==> config.mk <==
export PLATFORM = asap7
export DESIGN_NAME = dma_axi_sub
export DESIGN_NICKNAME = d
export VERILOG_FILES = /design/src/rtl/dma_axi_sub_pkg.sv /design/src/rtl/dma_axi_sub_addr_gen.sv /design/src/rtl/dma_axi_sub.sv
export SDC_FILE = /design/constraint.sdc
export NUM_CORES = 1
export LEC_CHECK = 0
export BUFFER_PORTS_ARGS = -buffer_cell BUFx2_ASAP7_75t_R
export CAP_MARGIN = 20
export CORE_MARGIN = 1
export CORE_UTILIZATION = 52
export CORNER = BC
export CTS_CLUSTER_DIAMETER = 8
export DETAILED_ROUTE_END_ITERATION = 8
export PLACE_DENSITY = 0.84
export SLEW_MARGIN = 0
export SYNTH_ARGS = -nofsm -noshare
export SYNTH_HDL_FRONTEND = slang
export SYNTH_SLANG_ARGS = --single-unit
==> constraint.sdc <==
# times in ps, capacitances in fF
create_clock -name clk -period 420 [get_ports clk]
set_clock_uncertainty 20 [all_clocks]
set_input_delay 63 -clock clk [delete_from_list [all_inputs] [get_ports clk]]
set_output_delay 63 -clock clk [all_outputs]
set_load 2 [all_outputs]
==> src/rtl/dma_axi_sub_pkg.sv <==
// Shared definitions for the DMA AXI4 subordinate: FSM encoding, AXI burst and
// response encodings, and the per-beat address advance rule.
package dma_axi_sub_pkg;

    typedef enum logic [2:0] {
        ST_IDLE    = 3'd0,
        ST_WR_DATA = 3'd1,
        ST_WR_RESP = 3'd2,
        ST_RD_MEM  = 3'd3,
        ST_RD_DATA = 3'd4
    } state_t;

    localparam logic [1:0] BURST_FIXED = 2'd0;
    localparam logic [1:0] BURST_INCR  = 2'd1;
    localparam logic [1:0] BURST_WRAP  = 2'd2;

    localparam logic [1:0] RESP_OKAY   = 2'd0;
    localparam logic [1:0] RESP_SLVERR = 2'd2;

    // Next beat address on a 64-bit carrier; callers truncate to their width,
    // which gives modulo-2^N wrap for free. Only INCR moves; everything else holds.
    function automatic logic [63:0] next_addr(input logic [63:0] addr,
                                              input logic [2:0]  size,
                                              input logic [1:0]  burst);
        if (burst == BURST_INCR)
            return addr + (64'd1 << size);
        else
            return addr;
    endfunction

endpackage

==> src/rtl/dma_axi_sub_addr_gen.sv <==
// Beat address register and beat counter shared by the write and read paths.
// load captures a new burst, step advances one beat, last flags counter == len.
module dma_axi_sub_addr_gen
    import dma_axi_sub_pkg::*;
#(
    parameter int ADDR_W = 32,
    parameter int LEN_W  = 8
) (
    input  logic              clk,
    input  logic              rst,
    input  logic              i_load,
    input  logic              i_step,
    input  logic [ADDR_W-1:0] i_addr,
    input  logic [LEN_W-1:0]  i_len,
    input  logic [2:0]        i_size,
    input  logic [1:0]        i_burst,
    output logic [ADDR_W-1:0] o_addr,
    output logic [LEN_W-1:0]  o_cnt,
    output logic              o_last
);

    logic [ADDR_W-1:0] r_addr;
    logic [LEN_W-1:0]  r_cnt;
    logic [LEN_W-1:0]  r_len;
    logic [2:0]        r_size;
    logic [1:0]        r_burst;

    logic [63:0]        w_next64;
    logic [ADDR_W-1:0]  w_next;
    logic [63-ADDR_W:0] w_unused_hi;

    assign w_next64    = next_addr({{(64-ADDR_W){1'b0}}, r_addr}, r_size, r_burst);
    assign w_next      = w_next64[ADDR_W-1:0];
    assign w_unused_hi = w_next64[63:ADDR_W];

    // Burst capture on load, one-beat advance on step.
    always_ff @(posedge clk or negedge rst) begin
        if (!rst) begin
            r_addr  <= '0;
            r_cnt   <= '0;
            r_len   <= '0;
            r_size  <= '0;
            r_burst <= '0;
        end else if (i_load) begin
            r_addr  <= i_addr;
            r_cnt   <= '0;
            r_len   <= i_len;
            r_size  <= i_size;
            r_burst <= i_burst;
        end else if (i_step) begin
            r_addr  <= w_next;
            r_cnt   <= r_cnt + 1'b1;
        end
    end

    assign o_addr = r_addr;
    assign o_cnt  = r_cnt;
    assign o_last = (r_cnt == r_len);

endmodule

==> src/rtl/dma_axi_sub.sv <==
// AXI4 subordinate terminating DMA bursts onto a single-word native port.
// One transaction at a time; read/write contention resolved round-robin.
// Optional: DMA_AXI_SUB_4K_CHECK_EN flags INCR bursts that cross 4 KiB as SLVERR.
//
// state      | meaning
// -----------+-----------------------------------------------------------
// ST_IDLE    | arbitrate AW/AR, latch burst, pick error flag
// ST_WR_DATA | one native write per W beat (drained when in error)
// ST_WR_RESP | present B response until bready
// ST_RD_MEM  | native read of the current beat (skipped when in error)
// ST_RD_DATA | present R beat until rready
module dma_axi_sub
    import dma_axi_sub_pkg::*;
#(
    parameter int AXI_ADDR_W = 32,
    parameter int AXI_DATA_W = 32,
    parameter int AXI_ID_W   = 1,
    parameter int AXI_LEN_W  = 8
) (
    input  logic                    clk,
    input  logic                    rst,
    input  logic [AXI_ID_W-1:0]     s_axi_awid,
    input  logic [AXI_ADDR_W-1:0]   s_axi_awaddr,
    input  logic [AXI_LEN_W-1:0]    s_axi_awlen,
    input  logic [2:0]              s_axi_awsize,
    input  logic [1:0]              s_axi_awburst,
    input  logic                    s_axi_awlock,
    input  logic [3:0]              s_axi_awcache,
    input  logic [2:0]              s_axi_awprot,
    input  logic [3:0]              s_axi_awqos,
    input  logic                    s_axi_awvalid,
    output logic                    s_axi_awready,
    input  logic [AXI_DATA_W-1:0]   s_axi_wdata,
    input  logic [AXI_DATA_W/8-1:0] s_axi_wstrb,
    input  logic                    s_axi_wlast,
    input  logic                    s_axi_wvalid,
    output logic                    s_axi_wready,
    output logic [AXI_ID_W-1:0]     s_axi_bid,
    output logic [1:0]              s_axi_bresp,
    output logic                    s_axi_bvalid,
    input  logic                    s_axi_bready,
    input  logic [AXI_ID_W-1:0]     s_axi_arid,
    input  logic [AXI_ADDR_W-1:0]   s_axi_araddr,
    input  logic [AXI_LEN_W-1:0]    s_axi_arlen,
    input  logic [2:0]              s_axi_arsize,
    input  logic [1:0]              s_axi_arburst,
    input  logic                    s_axi_arlock,
    input  logic [3:0]              s_axi_arcache,
    input  logic [2:0]              s_axi_arprot,
    input  logic [3:0]              s_axi_arqos,
    input  logic                    s_axi_arvalid,
    output logic                    s_axi_arready,
    output logic [AXI_ID_W-1:0]     s_axi_rid,
    output logic [AXI_DATA_W-1:0]   s_axi_rdata,
    output logic [1:0]              s_axi_rresp,
    output logic                    s_axi_rlast,
    output logic                    s_axi_rvalid,
    input  logic                    s_axi_rready,
    output logic                    valid,
    output logic [AXI_ADDR_W-1:0]   address,
    output logic [AXI_DATA_W-1:0]   wdata,
    output logic [AXI_DATA_W/8-1:0] wstrb,
    input  logic [AXI_DATA_W-1:0]   rdata,
    input  logic                    ready
);

    localparam int STRB_W    = AXI_DATA_W / 8;
    localparam int BYTE_LOG2 = $clog2(STRB_W);
    localparam logic [AXI_ADDR_W-1:0] ALIGN_MASK = ~AXI_ADDR_W'(STRB_W - 1);

    state_t                r_state;
    logic                  r_prio_wr;   // 0: read wins contention, 1: write wins
    logic                  r_err;
    logic [AXI_ID_W-1:0]   r_id;
    logic [1:0]            r_bresp;
    logic [1:0]            r_rresp;
    logic [AXI_DATA_W-1:0] r_rdata;

    logic                  w_idle;
    logic                  w_grant_rd;
    logic                  w_grant_wr;
    logic                  w_accept;
    logic [AXI_ADDR_W-1:0] w_ld_addr;
    logic [AXI_LEN_W-1:0]  w_ld_len;
    logic [2:0]            w_ld_size;
    logic [1:0]            w_ld_burst;
    logic [AXI_ID_W-1:0]   w_ld_id;
    logic                  w_ld_err;
    logic                  w_wr_hs;
    logic                  w_wlast_bad;
    logic                  w_step;
    logic                  w_last;
    logic [AXI_ADDR_W-1:0] w_beat_addr;
    logic [AXI_LEN_W-1:0]  w_cnt;
    logic                  w_unused_sideband;

    assign w_unused_sideband = ^{s_axi_awlock, s_axi_awcache, s_axi_awprot, s_axi_awqos,
                                 s_axi_arlock, s_axi_arcache, s_axi_arprot, s_axi_arqos, w_cnt};

    assign w_idle     = (r_state == ST_IDLE);
    assign w_grant_rd = s_axi_arvalid & (~s_axi_awvalid | ~r_prio_wr);
    assign w_grant_wr = s_axi_awvalid & (~s_axi_arvalid |  r_prio_wr);
    assign w_accept   = w_idle & (w_grant_rd | w_grant_wr);

    assign s_axi_arready = w_idle & w_grant_rd;
    assign s_axi_awready = w_idle & w_grant_wr;

    assign w_ld_addr  = w_grant_rd ? s_axi_araddr  : s_axi_awaddr;
    assign w_ld_len   = w_grant_rd ? s_axi_arlen   : s_axi_awlen;
    assign w_ld_size  = w_grant_rd ? s_axi_arsize  : s_axi_awsize;
    assign w_ld_burst = w_grant_rd ? s_axi_arburst : s_axi_awburst;
    assign w_ld_id    = w_grant_rd ? s_axi_arid    : s_axi_awid;

`ifdef DMA_AXI_SUB_4K_CHECK_EN
    localparam int SPAN_W = AXI_LEN_W + 9;
    logic [SPAN_W-1:0] w_span;
    logic              w_4k_err;
    assign w_span   = (SPAN_W'(w_ld_len) + SPAN_W'(1)) << w_ld_size;
    assign w_4k_err = (w_ld_burst == BURST_INCR) &&
                      ((SPAN_W'(w_ld_addr[11:0]) + w_span) > SPAN_W'(4096));
    assign w_ld_err = w_ld_burst[1] | (int'(w_ld_size) > BYTE_LOG2) | w_4k_err;
`else
    // WRAP and the reserved encoding both have bit 1 set.
    assign w_ld_err = w_ld_burst[1] | (int'(w_ld_size) > BYTE_LOG2);
`endif

    assign w_wr_hs     = (r_state == ST_WR_DATA) & s_axi_wvalid & s_axi_wready;
    assign w_wlast_bad = (s_axi_wlast != w_last);
    assign w_step      = (w_wr_hs & ~w_last) |
                         ((r_state == ST_RD_DATA) & s_axi_rready & ~w_last);

    dma_axi_sub_addr_gen #(
        .ADDR_W (AXI_ADDR_W),
        .LEN_W  (AXI_LEN_W)
    ) u_addr_gen (
        .clk     (clk),
        .rst     (rst),
        .i_load  (w_accept),
        .i_step  (w_step),
        .i_addr  (w_ld_addr),
        .i_len   (w_ld_len),
        .i_size  (w_ld_size),
        .i_burst (w_ld_burst),
        .o_addr  (w_beat_addr),
        .o_cnt   (w_cnt),
        .o_last  (w_last)
    );

    // Transaction sequencing, arbitration priority and response registers.
    always_ff @(posedge clk or negedge rst) begin
        if (!rst) begin
            r_state   <= ST_IDLE;
            r_prio_wr <= 1'b0;
            r_err     <= 1'b0;
            r_id      <= '0;
            r_bresp   <= RESP_OKAY;
            r_rresp   <= RESP_OKAY;
            r_rdata   <= '0;
        end else begin
            case (r_state)
                ST_IDLE: begin
                    if (w_accept) begin
                        r_id      <= w_ld_id;
                        r_err     <= w_ld_err;
                        r_prio_wr <= ~r_prio_wr;
                        r_state   <= w_grant_rd ? ST_RD_MEM : ST_WR_DATA;
                    end
                end
                ST_WR_DATA: begin
                    if (w_wr_hs) begin
                        if (w_wlast_bad)
                            r_err <= 1'b1;
                        if (w_last) begin
                            r_bresp <= (r_err | w_wlast_bad) ? RESP_SLVERR : RESP_OKAY;
                            r_state <= ST_WR_RESP;
                        end
                    end
                end
                ST_WR_RESP: begin
                    if (s_axi_bready)
                        r_state <= ST_IDLE;
                end
                ST_RD_MEM: begin
                    if (r_err) begin
                        r_rdata <= '0;
                        r_rresp <= RESP_SLVERR;
                        r_state <= ST_RD_DATA;
                    end else if (ready) begin
                        r_rdata <= rdata;
                        r_rresp <= RESP_OKAY;
                        r_state <= ST_RD_DATA;
                    end
                end
                ST_RD_DATA: begin
                    if (s_axi_rready)
                        r_state <= w_last ? ST_IDLE : ST_RD_MEM;
                end
                default: r_state <= ST_IDLE;
            endcase
        end
    end

    assign s_axi_wready = (r_state == ST_WR_DATA) & (r_err | ready);
    assign s_axi_bvalid = (r_state == ST_WR_RESP);
    assign s_axi_bresp  = r_bresp;
    assign s_axi_bid    = r_id;
    assign s_axi_rvalid = (r_state == ST_RD_DATA);
    assign s_axi_rlast  = s_axi_rvalid & w_last;
    assign s_axi_rdata  = r_rdata;
    assign s_axi_rresp  = r_rresp;
    assign s_axi_rid    = r_id;

    assign valid   = ~r_err & (((r_state == ST_WR_DATA) & s_axi_wvalid) | (r_state == ST_RD_MEM));
    assign address = w_beat_addr & ALIGN_MASK;
    assign wdata   = (r_state == ST_WR_DATA) ? s_axi_wdata : '0;
    assign wstrb   = (r_state == ST_WR_DATA) ? s_axi_wstrb : '0;

endmodule
==> results.sh, run 1 <==
export IMPL_status="finished clean"
export IMPL_relSlewSlack_pct=45.9
export IMPL_gr_usage_m2_pct=28.2
export IMPL_worst_pin_slew_ps=173
export IMPL_mostFrequentLayoutCell="BUFx2"
export IMPL_r2r_slack_ps=87
export IMPL_insertion_delay_ps=50
export IMPL_final_cell_area_um2=127
export IMPL_coreArea_um2=198
export IMPL_ys_types=45
export IMPL_min_period_ps=333
export IMPL_worstSetupStartpointType="register"
export IMPL_crit_chain="INVx4, OR3x1, OR2x2, FAx1, INVx1, OR3x1, OA21x2, AO211x2, NAND2x1, AND5x1, AO221x2"
export IMPL_grt_pass1_vias=8226
export IMPL_via_count=9005
export IMPL_multi_input_area_um2=57.1
export IMPL_r2r_start="u_addr_gen.r_size[1]"
export IMPL_ir_drop_uv=6770
export IMPL_synthToLayoutAreaGrowth_pct=22.6
export IMPL_vias_per_cell=7.21
export IMPL_port_buffers=277
export IMPL_crit_slowest_cell="DFFASRHQNx1"
export IMPL_cpMostUsedCell="OR3x1"
export IMPL_wl_m4_um=438
export IMPL_endpoint="u_addr_gen.o_addr[10]"
export IMPL_start_util_pct=52.5
export IMPL_power_density_nw_per_um2=18700
export IMPL_netlist_area_um2=104
export IMPL_regArea_um2=35.3
export IMPL_synth_main_ff_cell="DFFASRHQNx1"
export IMPL_grt_m3_usage_pct=21.9
export IMPL_finalSetupTns_ps=0
export IMPL_maxCapViolCount=0
export IMPL_yosys_warnings=1
export IMPL_routed_wl_um=2640
export IMPL_final_antenna_net_count=0
export IMPL_antennaDiodeCount=0
export IMPL_htree_levels=3
export IMPL_hpwl_um=2000
export IMPL_path_depth=11
export IMPL_crit_arrival_ps=351
export IMPL_routedWlPerCell_um=2.11
export IMPL_nets=1334
export IMPL_synthAdderAreaFrac_pct=0.196
export IMPL_cts_sinks=93
export IMPL_hold_buffers=0
export IMPL_seq_area_frac_synth_pct=33.9
export IMPL_syn_avg_cell_area_um2=0.124
export IMPL_clkSlewWorstSetupHoldPaths_ps=23
export IMPL_cts_root_buf="BUFx4"
export IMPL_grt_start_max_net_pins=94
export IMPL_top_usage_layer="M2"
export IMPL_dieArea_um2=260
export IMPL_synth_compound_area_share_pct=23.7
export IMPL_grt_pass1_wl_um=4080
export IMPL_async_flop_share_pct=100
export IMPL_r2r_end="u_addr_gen.o_addr[10]"
export IMPL_synth_xor_area_share_pct=3.24
export IMPL_max_stage_delay_ps=52
export IMPL_slew_viol_final=0
export IMPL_end_kind="register"
export IMPL_wl_m2_um=859
export IMPL_cp_num_buf_inv=2
export IMPL_grt_remaining_overflow=0
export IMPL_fillers=1070
export IMPL_m4_usage_pct=4.34
export IMPL_min_path_type="in2async"
export IMPL_io_pins=306
export IMPL_drt_pass1_iterations=4
export IMPL_die_y_um=16.1
export IMPL_grt_total_usage_pct=12.0
export IMPL_drt_iter0_drc=287
export IMPL_critPathKind="reg2reg"
export IMPL_cp_max_fo=16
export IMPL_startpoint="u_addr_gen.r_size[1]"
export IMPL_place_area_um2=125
export IMPL_synth_comb_area_leader="simple AND/OR/NAND/NOR gates"
export IMPL_rows=52
export IMPL_ys_ff_latch=93
export IMPL_leakagePower_nw=68.2
export IMPL_drc=0
export IMPL_crit_family="simple AND/OR/NAND/NOR gates"
export IMPL_synthCells=839
export IMPL_setup_viol_count_final=0
export IMPL_rsz0062_at_grt="no"
export IMPL_finalHoldViolations=0
export IMPL_fmax_mhz=3010
export IMPL_numCtsBuffers=9
export IMPL_hold_slack_ps=3.92
export IMPL_die_w_um=16.1
export IMPL_clock_path_buffers=2
export IMPL_m3RoutedLength_um=1180
export IMPL_cp_required_ps=438
export IMPL_drive_above_1_share_pct=42.3
export IMPL_gp_congestion=0.583
export IMPL_cts_setup_buffers=0
export IMPL_final_cell_mix="BUFx2, INVx1, DFFASRHQNx1, TIEHIx1, AO21x1"
export IMPL_synth_simple_area_share_pct=27.8
export IMPL_reg2reg_depth=11
export IMPL_finalCritPeriodShare_pct=79.2
export IMPL_cts_resized=0
export IMPL_cts_tree="done"
registers in the layout, summed over array words and instances, names as in the netlist:
signal	flops
s_axi_rdata	32
u_addr_gen.o_addr	32
u_addr_gen.o_cnt	8
u_addr_gen.r_len	8
r_state	3
u_addr_gen.r_size	3
u_addr_gen.r_burst	2
r_err	1
r_prio_wr	1
s_axi_bid	1
s_axi_bresp	1
s_axi_rresp	1
how the worst min path moves through the flow:
stage | start | to | slack, ps | cells past startpoint
after floorplan | s_axi_bid | s_axi_bid | 18 | 1
after global placement | s_axi_bresp[1] | s_axi_bresp[1] | 20 | 1
after detailed placement | s_axi_bresp[1] | s_axi_bresp[1] | 21 | 1
after CTS | ready | s_axi_rresp[1] | 10 | 3
after global routing | rst | u_addr_gen.o_addr[19] | 7 | 2
final | rst | u_addr_gen.o_addr[19] | 4 | 2
where the power goes:
| part | internal [W] | switching [W] |
|---|---|---|
| clock | 0.000107 | 0.000122 |
| combinational | 0.000706 | 0.000773 |
| sequential | 0.000518 | 0.000150 |
per-stage QoR:
step | power (W) | util, % | std cells | setup slack (ps)
after detailed placement | 0.00215 | 63.2 | 1233 | 90.2
after floorplan | 0.00191 | - | 934 | 85.5
final | 0.00238 | 64.4 | 1249 | 87.4
after global routing | 0.00246 | 64.4 | 1249 | 75.8
after CTS | 0.00238 | 64.4 | 1249 | 87.0
after global placement | 0.00213 | 63.2 | 1233 | 91.1
worst register-to-register path: cells and delay by family (launching register included):
| kind | cells | stage delay (ps) |
|---|---|---|
| flops | 1 | 52 |
| simple gates | 5 | 132 |
| buf+inv | 2 | 32 |
| compound gates | 3 | 64 |
| fa+ha+maj | 1 | 22 |
layout make-up:
| class | count | share of cell area [%] |
|---|---|---|
| clock buffer | 12 | 1.27 |
| clock inverter | 4 | 0.481 |
| inverter | 97 | 3.37 |
| multi-input combinational | 554 | 44.8 |
| sequential | 93 | 27.7 |
| tap | 104 | 2.38 |
| tie | 97 | 3.33 |
| timing repair buffer | 288 | 16.7 |
per-layer routing:
layer,up-vias,part of all wire [%]
M7,-,0
M6,0,0
M5,0,5.9
M4,177,17
M3,839,45
M2,4625,33
M1,3364,-
cells in the mapped netlist, types with 2 or more instances:
library cell | n | area [um^2]
AO22x1 | 6 | 0.787
AOI22x1 | 3 | 0.437
NOR2x1 | 15 | 1.31
AOI211x1 | 9 | 1.57
XNOR2x2 | 9 | 1.44
XOR2x2 | 12 | 1.92
AOI21x1 | 19 | 2.22
BUFx2 | 85 | 6.20
AO32x1 | 20 | 2.33
BUFx4f | 3 | 0.350
OA21x2 | 8 | 0.816
AND5x1 | 6 | 0.700
BUFx3 | 3 | 0.262
OR2x2 | 12 | 1.05
OR5x1 | 5 | 0.583
OA31x2 | 2 | 0.437
OR3x1 | 37 | 3.24
DFFASRHQNx1 | 93 | 35.3
OAI21x1 | 10 | 1.17
AO21x1 | 88 | 7.70
NAND2x1 | 57 | 4.99
OAI22x1 | 3 | 0.437
AO211x2 | 4 | 0.933
INVx1 | 96 | 4.20
OR4x1 | 27 | 2.76
AND2x2 | 85 | 7.44
OA22x2 | 4 | 0.583
AND3x1 | 55 | 4.81
AND4x1 | 6 | 0.612
OA211x2 | 37 | 4.32
NOR3x1 | 6 | 0.962
cell families (layout without fill, tap and decap cells):
group	after synthesis	count (layout)
compound gates	218	218
xor+xnor	21	21
fa+ha+maj	1	1
buf+inv	190	401
flops	93	93
other cells	2	97
simple gates	314	314
(Power assumes the default switching activity.)
==> run 2: changes to the inputs <==
--- a/config.mk
+++ b/config.mk
@@ -5,14 +5,15 @@
 export SDC_FILE = /design/constraint.sdc
 export NUM_CORES = 1
 export LEC_CHECK = 0
+export ABC_AREA = 1
 export BUFFER_PORTS_ARGS = -buffer_cell BUFx2_ASAP7_75t_R
 export CAP_MARGIN = 20
 export CORE_MARGIN = 1
-export CORE_UTILIZATION = 52
+export CORE_UTILIZATION = 47
 export CORNER = BC
 export CTS_CLUSTER_DIAMETER = 8
 export DETAILED_ROUTE_END_ITERATION = 8
-export PLACE_DENSITY = 0.84
+export PLACE_DENSITY = 0.79
 export SLEW_MARGIN = 0
 export SYNTH_ARGS = -nofsm -noshare
 export SYNTH_HDL_FRONTEND = slang
==> constraint.sdc (replaced) <==
# times in ps, capacitances in fF
create_clock -name clk -period 280 [get_ports clk]
set_clock_uncertainty 20 [all_clocks]
set_input_delay 42 -clock clk [delete_from_list [all_inputs] [get_ports clk]]
set_output_delay 42 -clock clk [all_outputs]
set_load 2 [all_outputs]
==> run 2 against run 1 <==
Cell count increased by 15%. Routed wire length increased by 4.4%. Largest cell class unchanged. Combinational power increased by 84%. First-iteration DRC count decreased by 34%. Largest power group unchanged. Non-clock buffer count increased by 113. Hold slack got worse by 2.0 ps. Flip-flop and latch count unchanged. Die area increased by 13%. Power increased by 68%. Register-to-register slack got worse by 85 ps. Synthesized area increased by 3.8%.
==> results.sh, run 2 <==
export IMPL_routedWlPerCell_um=1.91
export IMPL_wl_m2_um=996
export IMPL_critPathKind="reg2reg"
export IMPL_end_kind="register"
export IMPL_numCtsBuffers=9
export IMPL_min_path_type="in2reg"
export IMPL_finalSetupTns_ps=0
export IMPL_yosys_warnings=1
export IMPL_internal_power_w=0.00211
export IMPL_crit_arrival_ps=297
export IMPL_grt_pass1_wl_um=4360
export IMPL_ir_drop_uv=8990
export IMPL_vias_per_cell=6.54
export IMPL_slew_viol_final=0
export IMPL_netlist_area_leader_share_pct=32.7
export IMPL_worstSetupStartpointType="register"
export IMPL_async_flop_share_pct=100
export IMPL_worstHoldStart="s_axi_awaddr[26]"
export IMPL_crit_chain="BUFx3, NOR2x2, NAND2x2, XOR2x2, NAND2x2, NOR2x1, NAND2x1, AOI21x1, BUFx3, NOR2x2, AOI21x1, OAI21x1, AOI21x1"
export IMPL_max_stage_delay_ps=55
export IMPL_cp_num_buf_inv=2
export IMPL_maxCapViolCount=0
export IMPL_fin_util_pct=63.5
export IMPL_port_buffers=277
export IMPL_final_cell_area_um2=143
export IMPL_switchingPower_w=0.00189
export IMPL_cts_tree="done"
export IMPL_seq_area_frac_synth_pct=32.7
export IMPL_rows=55
export IMPL_mostFrequentLayoutCell="BUFx2"
export IMPL_io_pins=306
export IMPL_seq_power_share_pct=23.7
export IMPL_m3RoutedLength_um=1300
export IMPL_grt_total_usage_pct=11.2
export IMPL_crit_slowest_cell="DFFASRHQNx1"
export IMPL_synth_top_cell_by_area="DFFASRHQNx1"
export IMPL_synthTopCellsByCount="INVx1, AND3x1, DFFASRHQNx1"
export IMPL_leakagePower_nw=78.2
export IMPL_synthCells=900
export IMPL_synth_most_common_cell="INVx1"
export IMPL_hpwl_um=2080
export IMPL_status="finished clean"
export IMPL_cpMostUsedCell="AOI21x1"
export IMPL_start_util_pct=48.0
export IMPL_die_y_um=17.1
export IMPL_power_density_nw_per_um2=28000
export IMPL_ys_ff_latch=93
export IMPL_htree_levels=3
export IMPL_coreArea_um2=225
export IMPL_syn_avg_cell_area_um2=0.120
export IMPL_drt_iter0_drc=189
export IMPL_synth_main_ff_cell="DFFASRHQNx1"
export IMPL_antennaDiodeCount=0
export IMPL_crit_family="simple AND/OR/NAND/NOR gates"
export IMPL_clkSlewWorstSetupHoldPaths_ps=24
export IMPL_grt_pass1_vias=8624
export IMPL_synthTopCellsByArea="DFFASRHQNx1, AND3x1, OA21x2"
export IMPL_setup_viol_count_final=0
export IMPL_r2r_start="u_addr_gen.r_size[1]"
export IMPL_final_antenna_net_count=0
export IMPL_cts_root_buf="BUFx4"
export IMPL_via_count=9423
export IMPL_finalHoldViolations=0
export IMPL_relSlewSlack_pct=69.2
export IMPL_clkPwrFrac_pct=8.0
export IMPL_drt_pass1_iterations=4
export IMPL_wl_m4_um=337
export IMPL_rsz0062_at_grt="yes"
export IMPL_die_w_um=17.1
export IMPL_routed_wl_um=2760
export IMPL_synthToLayoutAreaGrowth_pct=32.2
export IMPL_ys_types=38
export IMPL_nets=1519
export IMPL_final_cell_mix="BUFx2, INVx1, AND3x1, DFFASRHQNx1, TIEHIx1"
export IMPL_place_area_um2=132
export IMPL_worst_pin_slew_ps=98.6
export IMPL_startpoint="u_addr_gen.r_size[1]"
export IMPL_gp_congestion=0.582
export IMPL_drc=0
export IMPL_cts_sinks=93
export IMPL_cp_max_fo=4
export IMPL_clock_path_buffers=2
export IMPL_fmax_mhz=3600
export IMPL_r2r_slack_ps=2
export IMPL_netlist_area_um2=108
export IMPL_drive_above_1_share_pct=43.9
export IMPL_dieArea_um2=294
export IMPL_insertion_delay_ps=53
export IMPL_finalCritPeriodShare_pct=99.1
export IMPL_cp_required_ps=300
export IMPL_pwr_share_comb_pct=68.3
export IMPL_switching_share_pct=47.2
export IMPL_grt_remaining_overflow=0
export IMPL_grt_start_max_net_pins=49
export IMPL_min_period_ps=278
[run 2: cell count changes after synthesis, moves of 32 or more]
cell | previous run | this run
AND3x1 | 55 | 98
OA211x2 | 37 | 5
AOI21x1 | 19 | 58
OA21x2 | 8 | 71
AND2x2 | 85 | 26
NOR2x1 | 15 | 80
OR3x1 | 37 | 0
[run 2: stage by stage]
stage | hold WS [ps] | total power (W) | cells | setup WS (ps)
3_5_place_dp | 19.3 | 0.00359 | 1324 | 1.86
6_report | 1.92 | 0.00400 | 1440 | 2.43
5_1_grt | 0.00928 | 0.00415 | 1440 | -5.52
4_1_cts | 0.148 | 0.00394 | 1423 | 0.705
3_3_place_gp | 19.1 | 0.00356 | 1324 | 5.08
2_1_floorplan | 5.10 | 0.00318 | 995 | 4.22
[run 2: worst register-to-register path, stage by stage (launching register included)]
cell and delay (ps):
DFFASRHQNx1 55, BUFx3 21, NOR2x2 12, NAND2x2 16, XOR2x2 32, NAND2x2 8
NOR2x1 9, NAND2x1 14, AOI21x1 20, BUFx3 19, NOR2x2 8, AOI21x1 11
OAI21x1 12, AOI21x1 10
[run 2: per-layer routing]
layer | share of wire (%) | track usage [%]
M5 | 4.5 | 3.51
M2 | 36 | 26.3
M3 | 47 | 21.7
M6 | 0 | 0
M4 | 12 | 3.55
M7 | 0 | 0
[run 2: power by group through the flow]
stage / combinational, W / clock, W / sequential (W)
floorplan: 0.00224 / 0 / 0.000948
global placement: 0.00260 / 0 / 0.000961
detailed placement: 0.00262 / 0 / 0.000965
CTS: 0.00267 / 0.000323 / 0.000948
global route: 0.00285 / 0.000338 / 0.000960
finish: 0.00273 / 0.000321 / 0.000946
[run 2: path summary, 6_finish.rpt]
path	end	cells after the start
worst max-delay path	u_addr_gen.o_addr[11]	13
worst min-delay path	u_addr_gen.o_addr[26]	4
worst max register to register	u_addr_gen.o_addr[11]	13
worst min register to register	s_axi_bresp[1]	1
max in group asynchronous	u_addr_gen.o_cnt[1]	4
min in group asynchronous	u_addr_gen.o_addr[14]	4
[run 2: logic make-up (layout without fill, tap and decap cells)]
kind of cell | count (synthesis) | after routing | synth area share (%)
AOI/OAI and AO/OA | 256 | 256 | 24.8
xor gates and xnor gates | 24 | 24 | 3.60
adders and majority gates | 3 | 3 | 0.433
buffers and inverters | 209 | 544 | 11.2
DFF | 93 | 93 | 32.7
other | 2 | 97 | 0.0811
and+or+nand+nor | 313 | 313 | 27.2
[run 2: final cells by class]
type,instances,area (um^2)
clock buffers,9,0.919
inverters,127,5.72
tie cells,97,4.24
flip-flops and latches,93,35.3
repair buffers,401,30.5
clock inverters,7,1.92
well taps,110,3.21
multi-input cells,596,60.8
fillers,1210,82.0
[run 2: timing repair]
item                                   in CTS  in global routing
endpoints found under the hold margin     101                  1
resized for setup                           2                  9
pin swaps                                   2                 17
setup endpoints to repair                   5                 56
hold buffers                               82                  1
setup buffers                               1                 16
